===== src/rtl/ucisc_mem_arbiter.sv =====
// rtl/ucisc_mem_arbiter.sv - CPU/device single-port memory arbiter, CPU priority with starvation bound.
// Optional device burst lock enabled by defining UCISC_ARBITER_LOCK_EN.
module ucisc_mem_arbiter #(
  parameter int ADDR_WIDTH   = 16,
  parameter int DATA_WIDTH   = 16,
  parameter int STARVE_LIMIT = 3
) (
  input  logic                  clock_input,
  input  logic                  reset,
  input  logic                  cpu_req,
  input  logic                  cpu_we,
  input  logic [ADDR_WIDTH-1:0] cpu_addr,
  input  logic [DATA_WIDTH-1:0] cpu_wdata,
  output logic                  cpu_gnt,
  output logic [DATA_WIDTH-1:0] cpu_rdata,
  output logic                  cpu_rvalid,
  input  logic                  dev_req,
  input  logic                  dev_we,
  input  logic [ADDR_WIDTH-1:0] dev_addr,
  input  logic [DATA_WIDTH-1:0] dev_wdata,
  output logic                  dev_gnt,
  output logic [DATA_WIDTH-1:0] dev_rdata,
  output logic                  dev_rvalid,
  input  logic                  dev_lock,
  output logic                  mem_en,
  output logic                  mem_we,
  output logic [ADDR_WIDTH-1:0] mem_addr,
  output logic [DATA_WIDTH-1:0] mem_wdata,
  input  logic [DATA_WIDTH-1:0] mem_rdata
);

  localparam logic [3:0] LIMIT = 4'(STARVE_LIMIT);

  typedef enum logic [1:0] {
    RD_NONE = 2'd0,
    RD_CPU  = 2'd1,
    RD_DEV  = 2'd2
  } rd_owner_e;

  rd_owner_e  rd_owner_q, rd_owner_d;
  logic [3:0] starve_cnt_q, starve_cnt_d;
  logic       starve_hit;
  logic       lock_hold;
  logic       cpu_block;

`ifdef UCISC_ARBITER_LOCK_EN
  logic lock_owner_q, lock_owner_d;

  // A raised dev_lock wins contention; once owned, the CPU is shut out until dev_lock drops.
  assign lock_hold = dev_lock;
  assign cpu_block = lock_owner_q & dev_lock;

  always_comb begin
    lock_owner_d = lock_owner_q;
    if (!dev_lock) begin
      lock_owner_d = 1'b0;
    end else if (dev_gnt) begin
      lock_owner_d = 1'b1;
    end
  end

  always_ff @(posedge clock_input or negedge reset) begin
    if (!reset) begin
      lock_owner_q <= 1'b0;
    end else begin
      lock_owner_q <= lock_owner_d;
    end
  end
`else
  logic unused_dev_lock;

  assign unused_dev_lock = dev_lock;
  assign lock_hold       = 1'b0;
  assign cpu_block       = 1'b0;
`endif

  assign starve_hit = (starve_cnt_q == LIMIT);

  // Grants are masked while reset is held so every output reads 0 during reset.
  always_comb begin
    cpu_gnt = 1'b0;
    dev_gnt = 1'b0;
    if (reset) begin
      if (cpu_req && !cpu_block && !(dev_req && (starve_hit || lock_hold))) begin
        cpu_gnt = 1'b1;
      end else if (dev_req) begin
        dev_gnt = 1'b1;
      end
    end
  end

  always_comb begin
    mem_en    = cpu_gnt | dev_gnt;
    mem_we    = 1'b0;
    mem_addr  = '0;
    mem_wdata = '0;
    if (cpu_gnt) begin
      mem_we    = cpu_we;
      mem_addr  = cpu_addr;
      mem_wdata = cpu_wdata;
    end else if (dev_gnt) begin
      mem_we    = dev_we;
      mem_addr  = dev_addr;
      mem_wdata = dev_wdata;
    end
  end

  always_comb begin
    starve_cnt_d = starve_cnt_q;
    if (!dev_req || dev_gnt) begin
      starve_cnt_d = 4'd0;
    end else if (cpu_gnt && !starve_hit) begin
      starve_cnt_d = starve_cnt_q + 4'd1;
    end
  end

  always_comb begin
    rd_owner_d = RD_NONE;
    if (cpu_gnt && !cpu_we) begin
      rd_owner_d = RD_CPU;
    end else if (dev_gnt && !dev_we) begin
      rd_owner_d = RD_DEV;
    end
  end

  always_ff @(posedge clock_input or negedge reset) begin
    if (!reset) begin
      starve_cnt_q <= 4'd0;
      rd_owner_q   <= RD_NONE;
    end else begin
      starve_cnt_q <= starve_cnt_d;
      rd_owner_q   <= rd_owner_d;
    end
  end

  assign cpu_rvalid = (rd_owner_q == RD_CPU);
  assign dev_rvalid = (rd_owner_q == RD_DEV);
  assign cpu_rdata  = mem_rdata;
  assign dev_rdata  = mem_rdata;

endmodule


===== config.mk =====
export PLATFORM = ihp-sg13g2
export DESIGN_NAME = ucisc_mem_arbiter
export DESIGN_NICKNAME = d
export VERILOG_FILES = /design/src/rtl/ucisc_mem_arbiter.sv
export SDC_FILE = /design/constraint.sdc
export NUM_CORES = 1
export LEC_CHECK = 0
export ABC_AREA = 1
export BUFFER_PORTS_ARGS = -buffer_cell sg13g2_buf_2
export CAP_MARGIN = 30
export CELL_PAD_IN_SITES_DETAIL_PLACEMENT = 1
export CELL_PAD_IN_SITES_GLOBAL_PLACEMENT = 2
export CORE_MARGIN = 20
export CORE_UTILIZATION = 16
export DETAILED_ROUTE_END_ITERATION = 8
export GPL_TIMING_DRIVEN = 0
export HOLD_SLACK_MARGIN = 0.1
export PLACE_DENSITY = 0.85
export SETUP_SLACK_MARGIN = 0.4
export SLEW_MARGIN = 20
export SYNTH_ARGS = -nofsm -noshare
export SYNTH_HDL_FRONTEND = slang
export SYNTH_SLANG_ARGS = --single-unit
export TNS_END_PERCENT = 10

===== constraint.sdc =====
create_clock -name clock_input -period 1.3 [get_ports clock_input]
set_clock_uncertainty 0.1 [all_clocks]
set_input_delay 0.065 -clock clock_input [delete_from_list [all_inputs] [get_ports clock_input]]
set_output_delay 0.065 -clock clock_input [all_outputs]
set_load 0.005 [all_outputs]

==> results of run 1 <==
==> per-stage QoR <==
stage | setup TNS (ns) | hold slack, ns
global route | -3.644 | 0.1269
global placement | 0 | 0.09728
floorplan | 0 | 0.02085
CTS | -0.4759 | 0.09539
finish | -0.5647 | 0.09211
detailed placement | -9.457 | 0.09767
==> final cells by class <==
cell class	count	area, um^2
Buffer	50	495.3
Sequential cell	6	299.4
Inverter	8	47.17
Fill cell	973	7929
Clock buffer	4	50.80
Timing Repair Buffer	175	1807
Multi-Input combinational cell	127	1158
==> timing repair <==
action	in CTS	in global routing
pin swaps	5	4
setup buffers	10	2
setup endpoints to repair	42	42
resized for setup	34	4
hold buffers	6	0
endpoints found under the hold margin	12	0
==> path summary, 6_finish.rpt <==
kind | to | slack (ns) | cells after the start
min in group asynchronous | starve_cnt_q[0] | 0.50 | 2
setup / recovery | mem_addr[10] | -0.03 | 11
max in group asynchronous | starve_cnt_q[3] | 0.57 | 2
hold / removal | starve_cnt_q[2] | 0.09 | 5
hold reg to reg | starve_cnt_q[3] | 0.25 | 2
setup reg to reg | starve_cnt_q[1] | 0.18 | 10
==> synthesized netlist by cell type <==
cell	number
buf_1	41
nand2_1	39
nand3_1	35
nand4_1	34
dfrbpq_1	6
inv_1	6
nor2_1	6
buf_4	4
buf_8	4
nand2_2	4
nor2b_1	3
a21oi_1	2
inv_2	2
buf_16	1
nor2b_2	1
o21ai_1	1
xnor2_1	1
xor2_1	1
==> flip-flops by register name, summed over array words and instances, names as in the netlist <==
name	cells
rd_owner_q	2
starve_cnt_q	4
==> per-layer routing <==
| layer | routed length [um] | part of all wire [%] |
|---|---|---|
| Metal5 | 0 | 0 |
| Metal4 | 109 | 1.0 |
| Metal3 | 4243 | 39 |
| Metal2 | 6600 | 60 |
==> kinds of logic (layout without fill, tap and decap cells) <==
family                 after synthesis  after routing  share of synthesized area (%)
flip-flops                           6              6                          14.77
AO/OA/AOI/OAI                        3              3                          1.367
XOR/XNOR                             2              2                          1.459
AND/OR/NAND/NOR                    122            122                          55.15
buffers and inverters               58            237                          27.26
==> power breakdown <==
part	switching [mW]	total, mW	internal, mW
Clock	0.0527	0.146	0.0928
Sequential	0.0108	0.299	0.288
Combinational	0.212	0.502	0.290
==> worst reg2reg max path: stages, from the launching register on <==
cell and delay [ns]:
dfrbpq_2 0.18, inv_1 0.03, nor2b_2 0.08, nand2_2 0.04, buf_8 0.07, buf_16 0.06, nand2_2 0.12, buf_2 0.14
nand2_2 0.05, nand2_2 0.05, nor2b_1 0.06
==> placed cells by master (no fill, tap or decap), drive strengths merged <==
| cell type | instances |
|---|---|
| inv | 8 |
| dlygate4sd3 | 6 |
| a21oi | 2 |
| dfrbpq | 6 |
| nand3 | 35 |
| nor2b | 4 |
| nand4 | 34 |
| xor2 | 1 |
| xnor2 | 1 |
| nand2 | 43 |
| buf | 223 |
| nor2 | 6 |
| o21ai | 1 |
==> results_dict.tcl, run 1 <==
set metrics [dict create \
    status "complete, but fails checks" \
    violations "negative setup slack" \
    drive_above_1_share_pct 48.11 \
    drt-initial-drc-count 72 \
    drv_fanout 0 \
    syn_area_per_cell_um2 10.42 \
    wire_per_inst_um 29.60 \
    setup_ws_ns -0.03393 \
    max_freq_mhz 749.7 \
    crit_top_cell "nand2_2" \
    crit_path_start "starve_cnt_q[1]" \
    design.die.area_um2 22960 \
    dp_cells 348 \
    cts_tree "done" \
    tap_cells 0 \
    gr-usage-metal4_pct 0 \
    crit_path_top_delay_cell "dfrbpq_2" \
    cp_data_arrival_time_ns 1.17 \
    seq_area_frac_synth_pct 14.77 \
    num_antenna_cells 0 \
    overflow 0 \
    synthDominantCellAreaShare_pct 18.60 \
    synth_area_leaders "nand4_1 19%, nand3_1 16%, buf_1 15%" \
    ir_worst_vdd_mv 5.637 \
    fin_cells 370 \
    rows 28 \
    htree_num_levels 1 \
    areaGrowthSynthToFinish_pct 93.80 \
    root_buffer "buf_4" \
    synthesis.area_um2 1990 \
    synth_nets 278 \
    core_area_um2 11790 \
    drv_slew 0 \
    dr.pass1.iters 4 \
    path_buf_inv 5 \
    busiest_layer "Metal2" \
    die_h_um 151.5 \
    use_metal3_pct 8.895 \
    grt_usage_pct 6.274 \
    fin_crit_sh_pct 102.6 \
    max_slew_margin_pct 92.44 \
    drc_errors 0 \
    max_stage_delay_ns 0.19 \
    stdcell_area_um2 3857 \
    cp.required_ns 1.13 \
    yosysTopAreaCell "nand4_1" \
    grt_pass1_vias 2057 \
    antenna_found_initial 0 \
    use_metal2_pct 17.23 \
    initial_core_util_pct 16.89 \
    fin_util_pct 32.73 \
    synth_cells 191 \
    vias_per_cell 5.046 \
    nets 458 \
    end_kind "output port" \
    min_period_ns 1.334 \
    place_hpwl_um 9399 \
    r2r_start "starve_cnt_q[2]" \
    portBuffers 138 \
    hold_viol_final 0 \
    p_total_uw 947.4 \
    path_delay_family "buffers and inverters" \
    critical_path_class "reg2out" \
    yosysUniqueCellTypes 18 \
    ys_ff_latch 6 \
    grt_max_degree 9 \
    place_congestion 0.6105 \
    drtAntennaViolNets 0 \
    worst_slew_pin_slew_ns 0.1894 \
    cp-start-kind "register" \
    powerDensity_nw_per_um2 245.6 \
    yosysWarningCount 1 \
    wirelength_um 10950 \
    worstHoldStart "dev_req" \
    insertion_delay_ns 0.16 \
    ios 157 \
    cp_cell_sequence "nand2_2 > nor2b_2 > nand2_2 > buf_8 > buf_16 > nand2_2 > buf_8 > buf_16 > nand3_1 > nand2_1 > buf_2" \
    numCtsBuffers 3 \
    clk_pin_slew_ns 0.03 \
    vias 1867 \
    setup_violations 32 \
    die_w_um 151.5 \
    path_max_fanout 8 \
    cap_violations 0 \
    cts_sinks 6 \
    rsz0062_at_grt "yes" \
    placed_cell_area_um2 3386 \
    grt_pass1_wl_um 16210 \
    place_ws_ns -0.3844 \
    leakage_nw 483.0 \
    holdCritPathClass "in2reg" \
    cts_buffer_depth 2 \
]
(Power assumes the default switching activity.)
==> run 2: changes to the inputs <==
- PLACE_DENSITY: 0.85 -> 0.89
==> run 2 against run 1 <==
  * The run still ends with negative setup slack unresolved
  * Sequential share of layout area shrank 0.065 points
  * Clock power is essentially flat
  * Non-clock buffer count shrank 2
  * Highest routed layer unchanged
  * Fmax shrank 2.9%
  * Power grew 1.2%
  * Register-to-register slack lost 0.08 ns
  * Die area is the same
  * Combinational power grew 2%
  * First-iteration DRC count shrank 24%
  * Global-route usage shrank 0.15 points
  * Sequential power is essentially flat
  * Utilization grew 0.28 points
  * Largest cell class unchanged
  * Critical path type unchanged
==> results_dict.tcl, run 2 (synthesis gave the netlist of run 1 again) <==
set metrics [dict create \
    status "complete, but fails checks" \
    violations "negative setup slack" \
    clk_pin_slew_ns 0.03 \
    r2r_slack_ns 0.10 \
    grt_pass1_wl_um 15790 \
    hold_path_depth 5 \
    placed_cell_area_um2 3386 \
    htree_num_levels 1 \
    drv_slew 0 \
    r2r_start "starve_cnt_q[1]" \
    regMostFlops "starve_cnt_q" \
    grt_max_degree 9 \
    ios 157 \
    drt-initial-drc-count 55 \
    dr.pass1.iters 4 \
    nets 456 \
    fill_cells 966 \
    fin_crit_sh_pct 105.6 \
    rows 28 \
    cp_data_arrival_time_ns 1.21 \
    layout_commonest_cell "buf_2" \
    p_int_uw 680.2 \
    max_freq_mhz 728.2 \
    areaGrowthSynthToFinish_pct 95.44 \
    worstHoldEndpoint "starve_cnt_q[0]" \
    min_period_ns 1.373 \
    p_seq_share_pct 31.2 \
    wirelength_um 10880 \
    hold_viol_final 0 \
    design.die.area_um2 22960 \
    initial_core_util_pct 16.89 \
    reg_top3 "starve_cnt_q (4), rd_owner_q (2)" \
    cp.required_ns 1.13 \
    max_slew_margin_pct 92.03 \
    wire_per_inst_um 29.57 \
    drv_fanout 0 \
    portBuffers 138 \
    cap_violations 0 \
    numCtsBuffers 3 \
    gr-usage-metal4_pct 0 \
    root_buffer "buf_4" \
    drc_errors 0 \
    holdWs_ns 0.08860 \
    r2r_cells 11 \
    largest_reg_flops 4 \
    holdCritPathClass "in2reg" \
    grt_pass1_vias 2041 \
    die_w_um 151.5 \
    insertion_delay_ns 0.16 \
    setup_violations 29 \
    path_max_fanout 5 \
    dp_cells 348 \
    ir_worst_vdd_mv 9.866 \
    switching_share_pct 28.99 \
    use_metal2_pct 16.42 \
    place_hpwl_um 9369 \
    powerDensity_nw_per_um2 246.4 \
    worst_slew_pin_slew_ns 0.1999 \
    core_area_um2 11790 \
    cts_tree "done" \
    fin_util_pct 33.00 \
    busiest_layer "Metal2" \
    drtAntennaViolNets 0 \
    overflow 0 \
    switchingPower_uw 277.9 \
    cp-start-kind "register" \
    die_h_um 151.5 \
    vias_per_cell 5.057 \
    reg2reg_to "starve_cnt_q[1]" \
    pwr-share-clk_pct 15.4 \
    num_antenna_cells 0 \
    drive_above_1_share_pct 47.83 \
    leakage_nw 482.6 \
    cts_sinks 6 \
    rsz0062_at_grt "yes" \
    fin_tns_setup_ns -1.554 \
    cts_buffer_depth 2 \
    stdcell_area_um2 3890 \
    critical_path_class "reg2out" \
    fin_cells 368 \
    pwr-share-comb_pct 53.4 \
    worstHoldStart "dev_req" \
    grt_usage_pct 6.120 \
    use_metal3_pct 8.970 \
    setup_ws_ns -0.07328 \
    final_cell_mix "143 x buf_2, 57 x buf_1, 38 x nand2_1" \
    vias 1861 \
    end_kind "output port" \
    antenna_found_initial 0 \
    place_congestion 0.5851 \
    tap_cells 0 \
]
==> run 2: cell types whose count changed in the layout (fill, tap and decap cells not counted), sizes merged <==
| cell | delta |
|---|---|
| dlygate4sd3 | -1 |
| buf | -1 |
==> run 2: repair_timing <==
item / CTS / global route
endpoints found under the setup margin: 42 / 42
setup buffers: 10 / 1
endpoints found under the hold margin: 12 / 0
resized for setup: 32 / 2
hold buffers: 5 / 0
pin swaps: 5 / 5
==> run 2: power groups by stage <==
stage	registers [mW]	logic, mW	clock network, mW
CTS	0.299	0.506	0.145
global placement	0.298	0.393	0
detailed placement	0.300	0.418	0
floorplan	0.296	0.187	0
finish	0.299	0.512	0.148
global route	0.301	0.558	0.161
==> run 2: worst max-delay path by stage <==
stage	start	to	slack (ns)	cells past startpoint
CTS	starve_cnt_q[0]	mem_addr[0]	-0.07	12
finish	starve_cnt_q[1]	mem_we	-0.07	11
floorplan	starve_cnt_q[0]	mem_addr[0]	0.40	8
global placement	reset	mem_addr[0]	0.20	8
global route	starve_cnt_q[1]	mem_addr[12]	-0.15	12
detailed placement	reset	mem_addr[12]	-0.36	11
==> run 2: area by class of cell <==
cell class              count  area (um^2)  area share (%)
plain buffers              50        560.7           14.41
clock buffers               4        50.80           1.306
inverters                   8        47.17           1.213
multi-input cells         127         1158           29.76
flip-flops and latches      6        299.4           7.696
repair buffers            173         1774           45.62
==> run 2: stage by stage <==
step                power [mW]  setup slack (ns)
floorplan               0.4835            0.4028
global placement        0.6901            0.1950
detailed placement      0.7182           -0.3585
CTS                     0.9502          -0.07113
global route             1.020           -0.1486
finish                  0.9586          -0.07328
==> run 2: per-layer routing <==
layer   up-vias  wire length, um
Metal5        -                0
Metal2      866             6385
Metal1      985                -
Metal4        0               33
Metal3       10             4462
==> run 2: worst max-delay path, stage by stage (launching register included) <==
cell      delay [ns]
dfrbpq_2        0.20
nand2_2         0.07
nor2b_2         0.06
nand2_2         0.06
buf_8           0.08
buf_16          0.07
nand2_2         0.05
buf_8           0.10
buf_1           0.12
nand3_1         0.09
nand2_1         0.05
buf_2           0.08
==> run 3: changes to the inputs <==
- PLACE_DENSITY: 0.89 -> unset
- PLACE_DENSITY_LB_ADDON: unset -> 0.1
==> run 3 against run 2 <==
  * The flow still finishes with violations (negative setup slack)
  * First-iteration DRC count is 24% lower
  * Critical path depth is the same
  * Critical path type unchanged
  * Count of clock-buffer cells in the layout stayed put
  * Routed wire length down 3.6%
  * Combinational power is 4.5% lower
  * Highest routed layer unchanged
==> results_dict.tcl, run 3 (synthesis gave the netlist of run 1 again) <==
set metrics [dict create \
    nets 454 \
    vias_per_cell 4.798 \
    holdCritPathClass "in2reg" \
    drv_fanout 0 \
    grt_pass1_vias 1946 \
    ir_worst_vdd_mv 2.129 \
    placed_cell_area_um2 3386 \
    critical_path_class "reg2out" \
    largest_reg_flops 4 \
    place_hpwl_um 9217 \
    grt_pass1_wl_um 15100 \
    insertion_delay_ns 0.16 \
    final_cell_mix "141 x buf_2, 55 x buf_1, 37 x nand2_1" \
    drv_slew 0 \
    cp-start-kind "register" \
    cts_sinks 6 \
    wire_per_inst_um 28.66 \
    p_total_uw 928.9 \
    cap_violations 0 \
    violations "negative setup slack" \
    clk_pin_slew_ns 0.03 \
    tap_cells 0 \
    numCtsBuffers 3 \
    p_seq_share_pct 32.1 \
    pwr-share-comb_pct 52.6 \
    status "complete, but fails checks" \
    drtAntennaViolNets 0 \
    die_h_um 151.5 \
    overflow 0 \
    antenna_found_initial 0 \
    cts_buffer_depth 2 \
    holdWs_ns 0.08255 \
    setup_ws_ns -0.008029 \
    end_kind "output port" \
    grt_usage_pct 5.944 \
    switchingPower_uw 262.3 \
    portBuffers 138 \
    leakage_nw 487.8 \
    rsz0062_at_grt "yes" \
    num_antenna_cells 0 \
    ios 157 \
    p_int_uw 666.1 \
    powerDensity_nw_per_um2 242.7 \
    pwr-share-clk_pct 15.3 \
    drive_above_1_share_pct 48.63 \
    worst_slew_pin_slew_ns 0.1770 \
    min_period_ns 1.308 \
    wl_metal2_um 5575 \
    grt_max_degree 9 \
    vias 1756 \
    stdcell_area_um2 3827 \
    layout_commonest_cell "buf_2" \
    wirelength_um 10490 \
    cp.required_ns 1.13 \
    htree_num_levels 1 \
    reg_top3 "starve_cnt_q (4), rd_owner_q (2)" \
    initial_core_util_pct 16.89 \
    path_max_fanout 8 \
    drc_errors 0 \
    place_congestion 0.6242 \
    regMostFlops "starve_cnt_q" \
    place_ws_ns -0.3931 \
    hold_viol_final 0 \
    die_w_um 151.5 \
    root_buffer "buf_4" \
    r2r_slack_ns 0.18 \
    cp_data_arrival_time_ns 1.14 \
    max_freq_mhz 764.5 \
    max_slew_margin_pct 92.94 \
    drt-initial-drc-count 42 \
    setup_violations 1 \
    fin_crit_sh_pct 100.6 \
    design.die.area_um2 22960 \
    wl_metal3_um 4895 \
    fin_tns_setup_ns -0.008029 \
    route.metal4.wl_um 18 \
    rows 28 \
    dr.pass1.iters 4 \
    cts_tree "done" \
    areaGrowthSynthToFinish_pct 92.25 \
    switching_share_pct 28.23 \
    topRoutingLayerUsed "Metal4" \
    core_area_um2 11790 \
]
==> run 3: final cells by class <==
type | count | area [um^2]
repair buffers | 171 | 1771
multi-input cells | 127 | 1161
fillers | 955 | 7960
plain buffers | 50 | 495.3
flip-flops and latches | 6 | 299.4
clock buffers | 4 | 50.80
inverters | 8 | 48.99
==> run 3: worst paths after layout <==
path | from | to | depth (start not counted)
worst min-delay path | dev_req | starve_cnt_q[2] | 5
max in group asynchronous | reset | starve_cnt_q[2] | 2
worst min register to register | starve_cnt_q[3] | starve_cnt_q[3] | 2
worst max register to register | starve_cnt_q[1] | starve_cnt_q[3] | 10
min in group asynchronous | reset | starve_cnt_q[0] | 2
worst max-delay path | starve_cnt_q[1] | mem_wdata[9] | 11
==> run 3: critical path, stage by stage (launching register included) <==
cell and delay [ns]:
dfrbpq_2 0.19, nand2_2 0.06, nor2b_2 0.06, nand2_2 0.06, buf_8 0.08, buf_16 0.07
nand2_2 0.08, buf_8 0.11, buf_16 0.07, nand3_1 0.07, nand2_1 0.05, buf_2 0.09
==> run 3: per-layer routing <==
layer / vias to the layer above / global-route usage [%]
Metal1: 985 / -
Metal2: 763 / 14.39
Metal3: 8 / 9.898
Metal4: 0 / 0
Metal5: - / 0
==> run 3: timing repair <==
| item | 4_1_cts | 5_1_grt |
|---|---|---|
| setup endpoints to repair | 42 | 41 |
| hold buffers | 4 | 1 |
| setup buffers | 9 | 0 |
| hold endpoints to repair | 12 | 2 |
| pin swaps | 6 | 6 |
| resized for setup | 32 | 8 |
==> run 3: power by group through the flow <==
stage | sequential (mW) | clock [mW] | combinational, mW
final | 0.298 | 0.142 | 0.489
after global routing | 0.300 | 0.154 | 0.533
after CTS | 0.297 | 0.146 | 0.473
after detailed placement | 0.299 | 0 | 0.411
after global placement | 0.299 | 0 | 0.398
after floorplan | 0.296 | 0 | 0.187
==> run 3: stage by stage <==
step | std cells | utilization (%)
after detailed placement | 348 | 28.73
after floorplan | 191 | -
final | 366 | 32.47
after CTS | 365 | 31.63
after global placement | 329 | 27.56
after global routing | 366 | 32.47
